<file path="config.mk">
export PLATFORM = ihp-sg13g2
export DESIGN_NAME = hazard_ctrl_flat
export DESIGN_NICKNAME = d
export VERILOG_FILES = /design/src/rtl/hazard_ctrl_pkg.sv /design/src/rtl/hazard_ctrl_if.sv /design/src/rtl/hazard_ctrl_md_busy_timer.sv /design/src/rtl/hazard_ctrl.sv /design/src/flat_wrapper.sv
export SDC_FILE = /design/constraint.sdc
export NUM_CORES = 1
export LEC_CHECK = 0
export BUFFER_PORTS_ARGS = -buffer_cell sg13g2_buf_2
export CAP_MARGIN = 20
export CORE_MARGIN = 20
export CORE_UTILIZATION = 40
export DETAILED_ROUTE_END_ITERATION = 12
export PLACE_DENSITY = 0.77
export SKIP_LAST_GASP = 1
export SLEW_MARGIN = 40
export SYNTH_ARGS = -nofsm -noshare
export SYNTH_HDL_FRONTEND = slang
export SYNTH_SLANG_ARGS = --single-unit
</file>
<file path="constraint.sdc">
create_clock -name clk -period 1.8 [get_ports clk]
set_input_delay 0.36 -clock clk [delete_from_list [all_inputs] [get_ports clk]]
set_output_delay 0.36 -clock clk [all_outputs]
set_load 0.1 [all_outputs]
</file>
<file path="src/rtl/hazard_ctrl_pkg.sv">
// hazard_ctrl_pkg: shared types and limits for the hazard unit.
package hazard_pkg;
   typedef enum logic [1:0] {
      FWD_RF = 2'b00,
      FWD_W  = 2'b01,
      FWD_M  = 2'b10
   } fwd_sel_t;
   localparam int REG_ZERO   = 0;
   localparam int MD_LAT_MIN = 1;
   localparam int MD_LAT_MAX = 255;
   function automatic fwd_sel_t fwd_sel(input logic hit_m, input logic hit_w);
      return hit_m ? FWD_M : hit_w ? FWD_W : FWD_RF;
   endfunction
endpackage

</file>
<file path="src/rtl/hazard_ctrl_if.sv">
// hazard_ctrl_if: pipeline <-> hazard unit control and status bundle.
interface hazard_ctrl_if #(parameter int REG_AW = 5);
   logic              BranchD, MdOpD;
   logic [REG_AW-1:0] RsD, RtD, RsE, RtE, WriteRegE, WriteRegM, WriteRegW;
   logic              MemtoRegE, RegWriteE, MdStartE, MemtoRegM, RegWriteM, RegWriteW;
   logic              StallF, StallD, FlushE, ForwardAD, ForwardBD, MdBusy;
   logic [1:0]        ForwardAE, ForwardBE;
   modport master (
      output BranchD, MdOpD, RsD, RtD, RsE, RtE, WriteRegE, WriteRegM, WriteRegW,
             MemtoRegE, RegWriteE, MdStartE, MemtoRegM, RegWriteM, RegWriteW,
      input  StallF, StallD, FlushE, ForwardAD, ForwardBD, ForwardAE, ForwardBE, MdBusy
   );
   modport slave (
      input  BranchD, MdOpD, RsD, RtD, RsE, RtE, WriteRegE, WriteRegM, WriteRegW,
             MemtoRegE, RegWriteE, MdStartE, MemtoRegM, RegWriteM, RegWriteW,
      output StallF, StallD, FlushE, ForwardAD, ForwardBD, ForwardAE, ForwardBE, MdBusy
   );
endinterface

</file>
<file path="src/rtl/hazard_ctrl_md_busy_timer.sv">
// md_busy_timer: reload/decrement counter tracking mul/div occupancy.
module md_busy_timer import hazard_pkg::*; #(
   parameter int MD_LATENCY = 32
) (
   input  logic clk,
   input  logic rst,
   input  logic start,
   output logic busy
);
   localparam int CW = $clog2(MD_LATENCY + 1);
   if (MD_LATENCY < MD_LAT_MIN || MD_LATENCY > MD_LAT_MAX) begin : g_bad_latency
      $error("md_busy_timer: MD_LATENCY out of range 1..255");
   end
   logic [CW-1:0] cnt;
   always_ff @(posedge clk or posedge rst)
      if (rst) cnt <= '0;
      else if (start) cnt <= CW'(MD_LATENCY);
      else if (cnt != '0) cnt <= cnt - CW'(1);
   assign busy = cnt != '0;
endmodule

</file>
<file path="src/rtl/hazard_ctrl.sv">
// hazard_ctrl: stall/flush/forwarding for the 5-stage pipeline with mul/div busy stall.
// Define HAZARD_PERF_EN to add saturating per-cause stall counters.
module hazard_ctrl import hazard_pkg::*; #(
   parameter int REG_AW      = 5,
   parameter int MD_LATENCY  = 32,
   parameter int STALL_CNT_W = 32
) (
   input  logic clk,
   input  logic rst,
   hazard_ctrl_if.slave h
`ifdef HAZARD_PERF_EN
   ,
   output logic [STALL_CNT_W-1:0] LwStallCnt,
   output logic [STALL_CNT_W-1:0] BrStallCnt,
   output logic [STALL_CNT_W-1:0] MdStallCnt
`endif
);
   localparam logic [REG_AW-1:0] Z = REG_AW'(REG_ZERO);
   if (STALL_CNT_W < 1) begin : g_bad_cnt_w
      $error("hazard_ctrl: STALL_CNT_W must be positive");
   end
   logic lwstall, brstall, mdstall, stall, md_busy;
   assign h.ForwardAE = fwd_sel(h.RsE != Z && h.RsE == h.WriteRegM && h.RegWriteM,
                                h.RsE != Z && h.RsE == h.WriteRegW && h.RegWriteW);
   assign h.ForwardBE = fwd_sel(h.RtE != Z && h.RtE == h.WriteRegM && h.RegWriteM,
                                h.RtE != Z && h.RtE == h.WriteRegW && h.RegWriteW);
   assign h.ForwardAD = h.RsD != Z && h.RsD == h.WriteRegM && h.RegWriteM;
   assign h.ForwardBD = h.RtD != Z && h.RtD == h.WriteRegM && h.RegWriteM;
   assign lwstall = h.MemtoRegE && h.RtE != Z && (h.RtE == h.RsD || h.RtE == h.RtD);
   // A branch compares in D, so an E producer or an M load cannot be forwarded in time.
   assign brstall = h.BranchD &&
      ((h.RegWriteE && h.WriteRegE != Z && (h.WriteRegE == h.RsD || h.WriteRegE == h.RtD)) ||
       (h.MemtoRegM && h.WriteRegM != Z && (h.WriteRegM == h.RsD || h.WriteRegM == h.RtD)));
   assign mdstall = h.MdOpD && md_busy;
   assign stall = lwstall | brstall | mdstall;
   assign h.StallF = stall;
   assign h.StallD = stall;
   assign h.FlushE = stall;
   assign h.MdBusy = md_busy;
   md_busy_timer #(.MD_LATENCY(MD_LATENCY)) u_md (
      .clk(clk), .rst(rst), .start(h.MdStartE), .busy(md_busy)
   );
`ifdef HAZARD_PERF_EN
   always_ff @(posedge clk or posedge rst)
      if (rst) begin
         LwStallCnt <= '0;
         BrStallCnt <= '0;
         MdStallCnt <= '0;
      end else begin
         if (lwstall && !(&LwStallCnt)) LwStallCnt <= LwStallCnt + STALL_CNT_W'(1);
         if (brstall && !(&BrStallCnt)) BrStallCnt <= BrStallCnt + STALL_CNT_W'(1);
         if (mdstall && !(&MdStallCnt)) MdStallCnt <= MdStallCnt + STALL_CNT_W'(1);
      end
`endif
endmodule

</file>
<file path="src/flat_wrapper.sv">
// flat-port wrapper written by rule: the top's interface ports become plain ports
module hazard_ctrl_flat import hazard_pkg::*;
#(
   parameter int REG_AW      = 5,
   parameter int MD_LATENCY  = 32,
   parameter int STALL_CNT_W = 32
)
  (clk, rst, h_BranchD, h_MdOpD, h_RsD, h_RtD, h_RsE, h_RtE, h_WriteRegE, h_WriteRegM, h_WriteRegW, h_MemtoRegE, h_RegWriteE, h_MdStartE, h_MemtoRegM, h_RegWriteM, h_RegWriteW, h_StallF, h_StallD, h_FlushE, h_ForwardAD, h_ForwardBD, h_ForwardAE, h_ForwardBE, h_MdBusy);
  hazard_ctrl_if #(.REG_AW(REG_AW)) h_i ();
  input  logic clk;
  input  logic rst;
  input wire logic [$bits(h_i.BranchD)-1:0] h_BranchD;
  input wire logic [$bits(h_i.MdOpD)-1:0] h_MdOpD;
  input wire logic [$bits(h_i.RsD)-1:0] h_RsD;
  input wire logic [$bits(h_i.RtD)-1:0] h_RtD;
  input wire logic [$bits(h_i.RsE)-1:0] h_RsE;
  input wire logic [$bits(h_i.RtE)-1:0] h_RtE;
  input wire logic [$bits(h_i.WriteRegE)-1:0] h_WriteRegE;
  input wire logic [$bits(h_i.WriteRegM)-1:0] h_WriteRegM;
  input wire logic [$bits(h_i.WriteRegW)-1:0] h_WriteRegW;
  input wire logic [$bits(h_i.MemtoRegE)-1:0] h_MemtoRegE;
  input wire logic [$bits(h_i.RegWriteE)-1:0] h_RegWriteE;
  input wire logic [$bits(h_i.MdStartE)-1:0] h_MdStartE;
  input wire logic [$bits(h_i.MemtoRegM)-1:0] h_MemtoRegM;
  input wire logic [$bits(h_i.RegWriteM)-1:0] h_RegWriteM;
  input wire logic [$bits(h_i.RegWriteW)-1:0] h_RegWriteW;
  output wire logic [$bits(h_i.StallF)-1:0] h_StallF;
  output wire logic [$bits(h_i.StallD)-1:0] h_StallD;
  output wire logic [$bits(h_i.FlushE)-1:0] h_FlushE;
  output wire logic [$bits(h_i.ForwardAD)-1:0] h_ForwardAD;
  output wire logic [$bits(h_i.ForwardBD)-1:0] h_ForwardBD;
  output wire logic [$bits(h_i.ForwardAE)-1:0] h_ForwardAE;
  output wire logic [$bits(h_i.ForwardBE)-1:0] h_ForwardBE;
  output wire logic [$bits(h_i.MdBusy)-1:0] h_MdBusy;
  assign h_i.BranchD = h_BranchD;
  assign h_i.MdOpD = h_MdOpD;
  assign h_i.RsD = h_RsD;
  assign h_i.RtD = h_RtD;
  assign h_i.RsE = h_RsE;
  assign h_i.RtE = h_RtE;
  assign h_i.WriteRegE = h_WriteRegE;
  assign h_i.WriteRegM = h_WriteRegM;
  assign h_i.WriteRegW = h_WriteRegW;
  assign h_i.MemtoRegE = h_MemtoRegE;
  assign h_i.RegWriteE = h_RegWriteE;
  assign h_i.MdStartE = h_MdStartE;
  assign h_i.MemtoRegM = h_MemtoRegM;
  assign h_i.RegWriteM = h_RegWriteM;
  assign h_i.RegWriteW = h_RegWriteW;
  assign h_StallF = h_i.StallF;
  assign h_StallD = h_i.StallD;
  assign h_FlushE = h_i.FlushE;
  assign h_ForwardAD = h_i.ForwardAD;
  assign h_ForwardBD = h_i.ForwardBD;
  assign h_ForwardAE = h_i.ForwardAE;
  assign h_ForwardBE = h_i.ForwardBE;
  assign h_MdBusy = h_i.MdBusy;
  hazard_ctrl #(.REG_AW(REG_AW), .MD_LATENCY(MD_LATENCY), .STALL_CNT_W(STALL_CNT_W)) u_core (.clk(clk), .rst(rst), .h(h_i));
endmodule
</file>
# Yosys cells after proc, flatten, opt, wreduce, memory -nomap -nowiden
# Index checks and enable logic that the tools add are counted.
# word_totals
register_bits,6
input_bits,45
out_inout_bits,10
word_cells,54
# op_classes
n_addsub,1
n_eq_ne,12
n_mux,6
n_bitwise,2
n_reduce_logical,32
# op_table
cell,n
$eq 5x5->1,12
$reduce_bool 5->1,6
$logic_and 1x1->1,20
$mux 6,2
$reduce_bool 6->1,1
$sub 6x1->6 const B,1
$logic_or 1x1->1,4
$mux 2,2
$mux 1,2
$or 1x1->1,2
$reduce_bool 2->1,1

# Logic depth before layout (Yosys ltp)
# Gate-level depths: netlist of run 1.
# depth
ltp_word,7
depth_mapped,6

# Hierarchy
# A second synthesis of run 1 with hierarchy kept.
# unflattened
cells_unflattened,125
area_unflattened_um2,1707.4
# modules_own_cells
mod,instances,cells_per_inst,area_each_um2,seq_area_each_um2
hazard_ctrl,1,96,1184.8,0.0
md_busy_timer,1,29,522.5,293.9

# Worst setup path after synthesis of run 1
# Ideal clock, no wire load.
# synth_path
kind,input -> output
start,input h_RsE[3]
end,output h_ForwardAE[0]
arrival_time_ns,2.760
t_required_ns,1.440
path_slack_ns,-1.320
path_stages,4
n_path_buf,0
cell_sequence,xnor2_1 > nand4_1 > nor4_1 > nor4_1
# synth_via
elab_chain_cells,5
elab_cells_between_ends,9
classes_between,2 x eq/ne; 2 x mux; 5 x reduce/logical
# synth_rtl
item,line,rtl
start: declaration,flat_wrapper.sv:16,input wire logic [$bits(h_i.RsE)-1:0] h_RsE;
$eq 5x5->1 or $reduce_bool 5->1 (tied branches),"hazard_ctrl.sv:24, hazard_ctrl.sv:23",
$logic_and 1x1->1 (2 in a row),hazard_ctrl.sv:24,h.RsE != Z && h.RsE == h.WriteRegW && h.RegWriteW);
$mux 1,hazard_ctrl_pkg.sv:12,return hit_m ? FWD_M : hit_w ? FWD_W : FWD_RF;
$mux 2 (*),hazard_ctrl_pkg.sv:12,
end: declaration,flat_wrapper.sv:32,output wire logic [$bits(h_i.ForwardAE)-1:0] h_ForwardAE;
# Mark *: on every way between the ends. The rest lies on a longest branch, timed or not.

# Worst setup path in the final report of run 1
# layout_path
start,input h_RtE[3]
end,output h_StallF
# layout_via
elab_chain_cells,5
elab_cells_between_ends,8
classes_between,2 x eq/ne; 2 x bitwise; 4 x reduce/logical
# layout_rtl
item,line,rtl
start: declaration,flat_wrapper.sv:17,input wire logic [$bits(h_i.RtE)-1:0] h_RtE;
$eq 5x5->1 or $reduce_bool 5->1 (tied branches),hazard_ctrl.sv:29,assign lwstall = h.MemtoRegE && h.RtE != Z && (h.RtE == h.RsD || h.RtE == h.RtD);
$logic_or 1x1->1 or $logic_and 1x1->1 (tied branches),hazard_ctrl.sv:29,
$logic_and 1x1->1 (*),hazard_ctrl.sv:29,
$or 1x1->1 (*) (2 in a row),hazard_ctrl.sv:35,assign stall = lwstall | brstall | mdstall;
end: declaration,flat_wrapper.sv:27,output wire logic [$bits(h_i.StallF)-1:0] h_StallF;
# Marked as above.

==> results.md, run 1 <==
* Unrepaired setup endpoints after global routing: no
* Top cells by count, synth: 28 x xnor2_1, 22 x xor2_1, 8 x nand3_1, 8 x nor3_1, 8 x nor4_1
* Largest Register: u_core.u_md.cnt
* CP delay by family, top: simple AND/OR/NAND/NOR gates
* Switching power at 0.223 mW
* Final antenna-violating net count at 0
* Final net count at 227
* R2R Path End: u_core.u_md.cnt[2]
* Minimum clock period at 1.71 ns
* Reg-to-reg startpoint: u_core.u_md.cnt[1]
* Post-CTS setup repair buffer count at 0
* DR WL/cell at 29.0 um
* Hold-fix buffers at CTS at 0
* Fraction of layout cells with a size suffix above 1 at 37.0%
* Fill count at 235
* Htree depth at 1
* Vias in the first global route at 1092
* Kind of critical path: input port to output port
* Vias after detailed routing at 1104
* Vias per inst at 6.10
* Worst skew pair latency at 0.15 ns
* Pre-CTS WS at 0.0770 ns
* Die Y at 105 um
* Worst-path clk slew at 0.04 ns
* Largest registers: u_core.u_md.cnt x6
* Iteration-0 DRC count of the detailed router at 80
* I/O Pins at 55
* Count leader, synth: xnor2_1
* CP max FO at 5
* Critical path startpoint category: input port
* Placer congestion estimate at 0.552
* Final Max Tran Viols at 0
* Comb pwr share at 46.6%
* P_leak at 113 nW
* MaxCap Viol Count at 0
* Count of cell types in the netlist at 21
* Worst path cell trace: buf_2 -> nor4_1 -> nor2b_1 -> nand2b_1 -> a21oi_1 -> or4_2 -> buf_2
* Syn_area_per_cell at 13.4 sq um
* Max reg flops at 6
* Sw Share at 37.1%
* Crit path from: h_RtE[3]
* Worst Max-Slew Pin Slew at 0.226 ns
* CP Capture Type: output port
* Post-Syn Instances at 124
* Worst Skew at 0.00341 ns
* DRT Pass-1 Iters at 4
* Final hold viol count at 0
* Cts repair resizes at 0
* Cell Rows at 16
* Final Util at 57.6%
* Die ar. at 0.0109 sq mm
* R2R Setup Slk at 0.89 ns
* Port bufs at 54
* Synth Warn # at 1
* WP buf/inv at 2
* Yosys reg bits at 6
* Largest net degree at the start of global routing at 7
* Int Pwr at 0.378 mW
* Top cells by area, synth: xnor2_1 24%, xor2_1 19%, dfrbpq_1 18%
* Initial core utilization at 42.9%
* Worst reg2reg path depth at 5
* CP arrival at 1.35 ns
* Prevailing post-synth register cell: dfrbpq_1
* Clk buf depth at 2
* Setup violations, final at 0
* Crit path max-delay cell type: or4_2
* Post-DP HPWL at 4400 um
* N_diodes at 0
* Gr ovfl total at 0
* Die X at 105 um
* Worst Setup EP: h_StallF
* TritonCTS Buffers at 3
* First-pass GRT wire length at 7780 um
* Initial antenna violation count at 0
* Sink Count at 6
* Worst vdd ir at 4.07 mV
* Total Wirelength at 5250 um
* Clock power frac at 12.5%
* Fmax at 584 MHz
* Final period utilization at 95.1%
* Req. time, crit path at 1.44 ns
* Hold Worst Slack at 0.286 ns
* Final setup margin at 0.0875 ns
* PD cells at 268 mW/mm^2
* Critical path depth at 7
* P&R area growth vs syn at 34.4%
* Cell mode on critical path: buf_2
* Core area at 0.00389 sq mm
* DRC at 0
* Tot GR Track Use at 6.62%
* Sequential area share after synthesis at 17.6%
* Yosys top cell area share at 24.4%
* Tapcells at 0
* Synth area leader: xnor2_1
* Max incr delay on CP at 0.26 ns
* Max-fanout violation count at 0
* Rel. slew slack at 91.0%
* Cell Area, Synth at 0.00167 sq mm
* Hold crit path type: flip-flop to flip-flop
* Root Buffer Master: buf_2
* CTS tree: done
* Post-Syn Nets at 169
* Register share of total power at 40.9%
* Status: complete, no violations
## stage by stage
stage                     instances  setup TNS, ns  power [mW]  area [sq um]
after CTS                       181              0       0.599          2240
after detailed placement        177              0       0.523          2200
after floorplan                 124         -0.692       0.454          1790
after global placement          177              0       0.508          2200
final                           181              0       0.601          2240
after global routing            181              0       0.630          2240
## layout by cell type, fill, tap and decap left out, types with 5 or more instances in the layout
master / instances
nor2_1: 5
nor3_1: 8
buf_2: 56
a21oi_1: 7
nand2b_1: 5
xnor2_1: 28
nand3_1: 8
xor2_1: 22
## worst min path at each step
stage                                   from                  to  slack (ns)  depth (start not counted)
after floorplan           u_core.u_md.cnt[0]  u_core.u_md.cnt[0]        0.26                          1
after global placement    u_core.u_md.cnt[0]  u_core.u_md.cnt[0]        0.27                          1
after detailed placement  u_core.u_md.cnt[0]  u_core.u_md.cnt[0]        0.27                          1
after CTS                 u_core.u_md.cnt[0]  u_core.u_md.cnt[0]        0.29                          1
after global routing      u_core.u_md.cnt[0]  u_core.u_md.cnt[0]        0.30                          1
final                     u_core.u_md.cnt[0]  u_core.u_md.cnt[0]        0.29                          1
## area by class of cell
cell class	instances	area [sq um]	share of cell area [%]
Sequential cell	6	298	13.3
Timing Repair Buffer	55	503	22.4
Clock buffer	4	34.5	1.54
Multi-Input combinational cell	114	1400	62.3
Inverter	2	10.9	0.486
## layer usage
metal   GRT usage, %  wire (um)  vias up
Metal1             -          -      548
Metal2          19.3       3080      521
Metal3          8.41       1970       35
Metal4         0.364        195        0
Metal5             0          0        -
## cell families after synthesis
logic type	share of synthesized area (%)
AOI/OAI and AO/OA	6.75
DFF	17.6
xor gates and xnor gates	43.5
and+or+nand+nor	30.6
buffers and inverters	1.52
## power groups by stage
stage               Combinational (mW)  Clock [mW]  Sequential, mW
floorplan                        0.211           0           0.243
global placement                 0.263           0           0.245
detailed placement               0.274           0           0.248
CTS                              0.279      0.0743           0.246
global route                     0.300      0.0820           0.248
finish                           0.280      0.0752           0.246
Power figures use the tool's default switching activity.
==> run 2: changes to the inputs <==
--- a/config.mk
+++ b/config.mk
@@ -6,9 +6,10 @@
 export NUM_CORES = 1
 export LEC_CHECK = 0
 export BUFFER_PORTS_ARGS = -buffer_cell sg13g2_buf_2
-export CAP_MARGIN = 20
+export CAP_MARGIN = 10
 export CORE_MARGIN = 20
 export CORE_UTILIZATION = 40
+export CTS_BUF_LIST = sg13g2_buf_4 sg13g2_buf_8 sg13g2_buf_16
 export DETAILED_ROUTE_END_ITERATION = 12
 export PLACE_DENSITY = 0.77
 export SKIP_LAST_GASP = 1
==> results.md, run 2 (synthesis gave the netlist of run 1 again) <==
* Fill count at 237
* Tapcells at 0
* MaxCap Viol Count at 0
* Kind of critical path: input port to output port
* DRC at 0
* Port bufs at 54
* Metal4 Wirelength at 229 um
* Die Y at 105 um
* Worst Max-Slew Pin Slew at 0.228 ns
* Reg-to-reg startpoint: u_core.u_md.cnt[1]
* Worst hold path startpoint: u_core.u_md.cnt[0]
* Unrepaired setup endpoints after global routing: no
* Status: complete, no violations
* DR WL Metal3 at 1950 um
* Worst skew pair latency at 0.16 ns
* Hold path depth at 1
* Final period utilization at 95.0%
* Vias per inst at 6.07
* CP max FO at 5
* Die ar. at 0.0109 sq mm
* Register area at 298 sq um
* Final net count at 227
* Core area at 0.00389 sq mm
* Clk buf depth at 2
* Htree depth at 1
* Sink Count at 6
* Metal2 wire length at 2950 um
* P_leak at 112 nW
* P&R area growth vs syn at 35.3%
* Placer congestion estimate at 0.552
* Tot GR Track Use at 6.47%
* Most common cell after layout, fill and taps aside: buf_2
* WP buf/inv at 2
* Cell mode on critical path: buf_2
* Max incr delay on CP at 0.26 ns
* Max reg flops at 6
* TritonCTS Buffers at 3
* Worst hold endpoint: u_core.u_md.cnt[0]
* Worst vdd ir at 4.84 mV
* Multi-input logic area at 0.00140 sq mm
* Critical path startpoint category: input port
* First-pass GRT wire length at 7600 um
* CP Capture Type: output port
* Final antenna-violating net count at 0
* Largest Register: u_core.u_md.cnt
* DRT Pass-1 Iters at 4
* CP delay by family, top: simple AND/OR/NAND/NOR gates
* Vias in the first global route at 1073
* PD cells at 275 mW/mm^2
* R2R Path End: u_core.u_md.cnt[2]
* DR WL/cell at 28.3 um
* Cell Rows at 16
* Worst reg2reg path depth at 5
* Die X at 105 um
* Req. time, crit path at 1.44 ns
* Highest routed layer: Metal4
* Iteration-0 DRC count of the detailed router at 76
* R2R Setup Slk at 0.90 ns
* Largest net degree at the start of global routing at 7
* Commonest cells after routing, fill and taps aside: 53 x buf_2, 28 x xnor2_1, 22 x xor2_1, 8 x nor3_1, 8 x nand3_1
* Crit path max-delay cell type: or4_2
* Max-fanout violation count at 0
* Fraction of layout cells with a size suffix above 1 at 37.0%
* Setup violations, final at 0
* Final Max Tran Viols at 0
* Final hold viol count at 0
* Largest registers: u_core.u_md.cnt x6
* Gr ovfl total at 0
* Total Wirelength at 5130 um
* Initial antenna violation count at 0
* Vias after detailed routing at 1099
* Worst path cell trace: buf_2 -> nor4_1 -> nor2b_1 -> nand2b_1 -> a21oi_1 -> or4_2 -> buf_2
* CTS tree: done
* Worst Skew at 0.000564 ns
* Root Buffer Master: buf_4
* CP arrival at 1.35 ns
* Hold crit path type: flip-flop to flip-flop
* Total power at 0.621 mW
* Fmax at 585 MHz
* I/O Pins at 55
* Final setup margin at 0.0896 ns
* Post-DP HPWL at 4400 um
* Minimum clock period at 1.71 ns
* Pre-CTS WS at 0.0770 ns
* Rel. slew slack at 90.9%
* Hold Worst Slack at 0.284 ns
* Worst-path clk slew at 0.03 ns
* N_diodes at 0
* Initial core utilization at 42.9%
-- run 2: through the flow --
| step | instance area (sq um) | TNS (ns) | instances | utilization (%) |
|---|---|---|---|---|
| 5_1_grt | 2260 | 0 | 181 | 58.0 |
| 3_5_place_dp | 2200 | 0 | 177 | 56.6 |
| 3_3_place_gp | 2200 | 0 | 177 | 56.6 |
| 2_1_floorplan | 1790 | -0.692 | 124 | - |
| 4_1_cts | 2250 | 0 | 181 | 57.8 |
| 6_report | 2260 | 0 | 181 | 58.0 |
-- run 2: report_power, final --
part,switching [mW],internal [mW]
Clock,0.0350,0.0624
Combinational,0.164,0.113
Sequential,0.0202,0.227
-- run 2: cell type report --
type,count,area share (%)
multi-input cells,114,61.9
repair buffers,55,22.3
flip-flops and latches,6,13.2
clock buffers,3,1.93
inverters,2,0.483
clock inverters,1,0.241
-- run 2: what timing repair did --
item                       in CTS  in global routing
gates resized for setup         0                  1
hold buffers                    0                  0
setup endpoints to repair       0                  1
setup buffers                   0                  0
-- run 2: layer usage --
layer	vias up	global-route usage (%)
Metal3	41	8.37
Metal5	-	0
Metal2	509	19.0
Metal1	549	-
Metal4	0	0
-- run 2: how the worst max path moves through the flow --
stage | slack, ns | startpoint | cells past startpoint | to
2_1_floorplan | -0.33 | h_RsE[3] | 4 | h_ForwardAE[0]
3_3_place_gp | 0.1 | h_RtE[3] | 7 | h_FlushE
3_5_place_dp | 0.08 | h_RtE[3] | 7 | h_ForwardBE[0]
4_1_cts | 0.07 | h_RtE[3] | 7 | h_ForwardBE[0]
5_1_grt | 0.02 | h_RtE[3] | 7 | h_StallD
6_report | 0.09 | h_RtE[3] | 7 | h_StallF
==> run 3: changes to the inputs <==
--- a/config.mk
+++ b/config.mk
@@ -7,7 +7,6 @@
 export LEC_CHECK = 0
 export BUFFER_PORTS_ARGS = -buffer_cell sg13g2_buf_2
 export CAP_MARGIN = 10
-export CORE_MARGIN = 20
 export CORE_UTILIZATION = 40
 export CTS_BUF_LIST = sg13g2_buf_4 sg13g2_buf_8 sg13g2_buf_16
 export DETAILED_ROUTE_END_ITERATION = 12
==> results.md, run 3 (synthesis gave the netlist of run 1 again) <==
* Unrepaired setup endpoints after global routing: no
* I/O Pins at 55
* Fmax at 587 MHz
* Initial core utilization at 43.2%
* Worst skew pair latency at 0.16 ns
* Cell Rows at 16
* Max reg flops at 6
* Die Y at 99.6 um
* Final non-filler cell total at 185
* Critical path startpoint category: input port
* Int Pwr at 0.426 mW
* Status: complete, no violations
* Worst Max-Slew Pin Slew at 0.217 ns
* Vias after detailed routing at 1018
* Final Util at 60.9%
* Tapcells at 0
* N_diodes at 0
* Multi-input logic area at 0.00140 sq mm
* TritonCTS Buffers at 3
* Kind of critical path: input port to output port
* Total Wirelength at 4630 um
* First-pass GRT wire length at 7140 um
* Core area at 0.00386 sq mm
* Cts repair resizes at 0
* Worst-path clk slew at 0.03 ns
* P_leak at 108 nW
* Post-DP HPWL at 4050 um
* Tot GR Track Use at 6.71%
* Clock power frac at 15.1%
* Final Max Tran Viols at 0
* Register area at 298 sq um
* Post-CTS setup repair buffer count at 0
* Total power at 0.648 mW
* Final antenna-violating net count at 0
* Minimum clock period at 1.70 ns
* Largest Register: u_core.u_md.cnt
* Iteration-0 DRC count of the detailed router at 89
* Max-fanout violation count at 0
* Sw Share at 34.2%
* Clk buf depth at 2
* Placed cell count at 181
* Most common cell after layout, fill and taps aside: buf_2
* P&R area growth vs syn at 41.1%
* DR WL/cell at 25.0 um
* Placer congestion estimate at 0.486
* Max incr delay on CP at 0.25 ns
* Initial antenna violation count at 0
* Comb pwr share at 46.8%
* PD cells at 275 mW/mm^2
* Gr ovfl total at 0
* Switching power at 0.221 mW
* Final hold viol count at 0
* CP max FO at 5
* Commonest cells after routing, fill and taps aside: 53 x buf_2, 28 x xnor2_1, 22 x xor2_1, 8 x nor3_1, 8 x nand3_1
* Fill count at 224
* Root Buffer Master: buf_4
* Req. time, crit path at 1.44 ns
* MaxCap Viol Count at 0
* Sink Count at 6
* CP arrival at 1.34 ns
* Largest registers: u_core.u_md.cnt x6
* CTS tree: done
* Setup violations, final at 0
* Vias in the first global route at 1081
* Hold crit path type: flip-flop to flip-flop
* Largest net degree at the start of global routing at 7
* Final net count at 231
* Setup TNS at 0 ns
* Worst Skew at 0.0000991 ns
* Hold path depth at 1
* CP Capture Type: output port
* Final Instance Area at 0.00235 sq mm
* DRC at 0
* Die ar. at 0.00991 sq mm
* Worst vdd ir at 3.98 mV
* Worst path cell trace: buf_2 -> nor4_1 -> nor2b_1 -> nand2b_1 -> a21oi_1 -> or4_2 -> buf_2 -> buf_16
* Register share of total power at 38.2%
* Port bufs at 54
* Fraction of layout cells with a size suffix above 1 at 36.8%
* Rel. slew slack at 91.3%
* Vias per inst at 5.50
* Cell mode on critical path: buf_2
* Htree depth at 1
* Hold-fix buffers at CTS at 0
* Worst reg2reg path depth at 5
* Die X at 99.6 um
* Final period utilization at 94.7%
* Cell area after placement at 0.00230 sq mm
* DRT Pass-1 Iters at 4
* Crit path max-delay cell type: or4_2
-- run 3: changes by cell type in the layout (fill, tap and decap cells not counted) --
| cell | delta |
|---|---|
| buf_1 | +3 |
| buf_16 | +2 |
| buf_4 | -1 |
-- run 3: final timing paths --
kind / start / end / slack (ns)
worst max-delay path: h_RtE[1] / h_FlushE / 0.1
worst min-delay path: u_core.u_md.cnt[0] / u_core.u_md.cnt[0] / 0.28
worst max register to register: u_core.u_md.cnt[1] / u_core.u_md.cnt[2] / 0.93
worst min register to register: u_core.u_md.cnt[0] / u_core.u_md.cnt[0] / 0.28
max in group asynchronous: rst / u_core.u_md.cnt[1] / 1.26
min in group asynchronous: rst / u_core.u_md.cnt[0] / 0.52
-- run 3: per-layer routing --
layer   vias to the layer above  wire length, um  global-route usage, %
Metal5                        -                0                      0
Metal4                        0               76                      0
Metal1                      559                -                      -
Metal2                      444             2640                   19.1
Metal3                       15             1910                   8.97
-- run 3: stage by stage --
| step | hold slack (ns) | worst slack [ns] |
|---|---|---|
| 5_1_grt | 0.290 | 0.00204 |
| 6_report | 0.279 | 0.0954 |
| 2_1_floorplan | 0.257 | -0.332 |
| 3_3_place_gp | 0.266 | 0.105 |
| 4_1_cts | 0.279 | 0.0877 |
| 3_5_place_dp | 0.269 | 0.0985 |
-- run 3: power by group through the flow --
stage / Clock [mW] / Combinational (mW) / Sequential, mW
6_report: 0.0976 / 0.303 / 0.247
5_1_grt: 0.107 / 0.327 / 0.250
4_1_cts: 0.0993 / 0.303 / 0.247
3_5_place_dp: 0 / 0.302 / 0.248
3_3_place_gp: 0 / 0.292 / 0.245
2_1_floorplan: 0 / 0.211 / 0.243
-- run 3: layout make-up --
type                    count  share of cell area (%)
clock buffers               3                    1.85
flip-flops and latches      6                    12.6
repair buffers             59                    25.5
inverters                   2                   0.463
multi-input cells         114                    59.3
clock inverters             1                   0.231
-- run 3: critical path, delay by kind of cell --
family,cells,cell delay [ns]
AOI/OAI and AO/OA,1,0.03
buffers and inverters,3,0.32
and+or+nand+nor,4,0.62
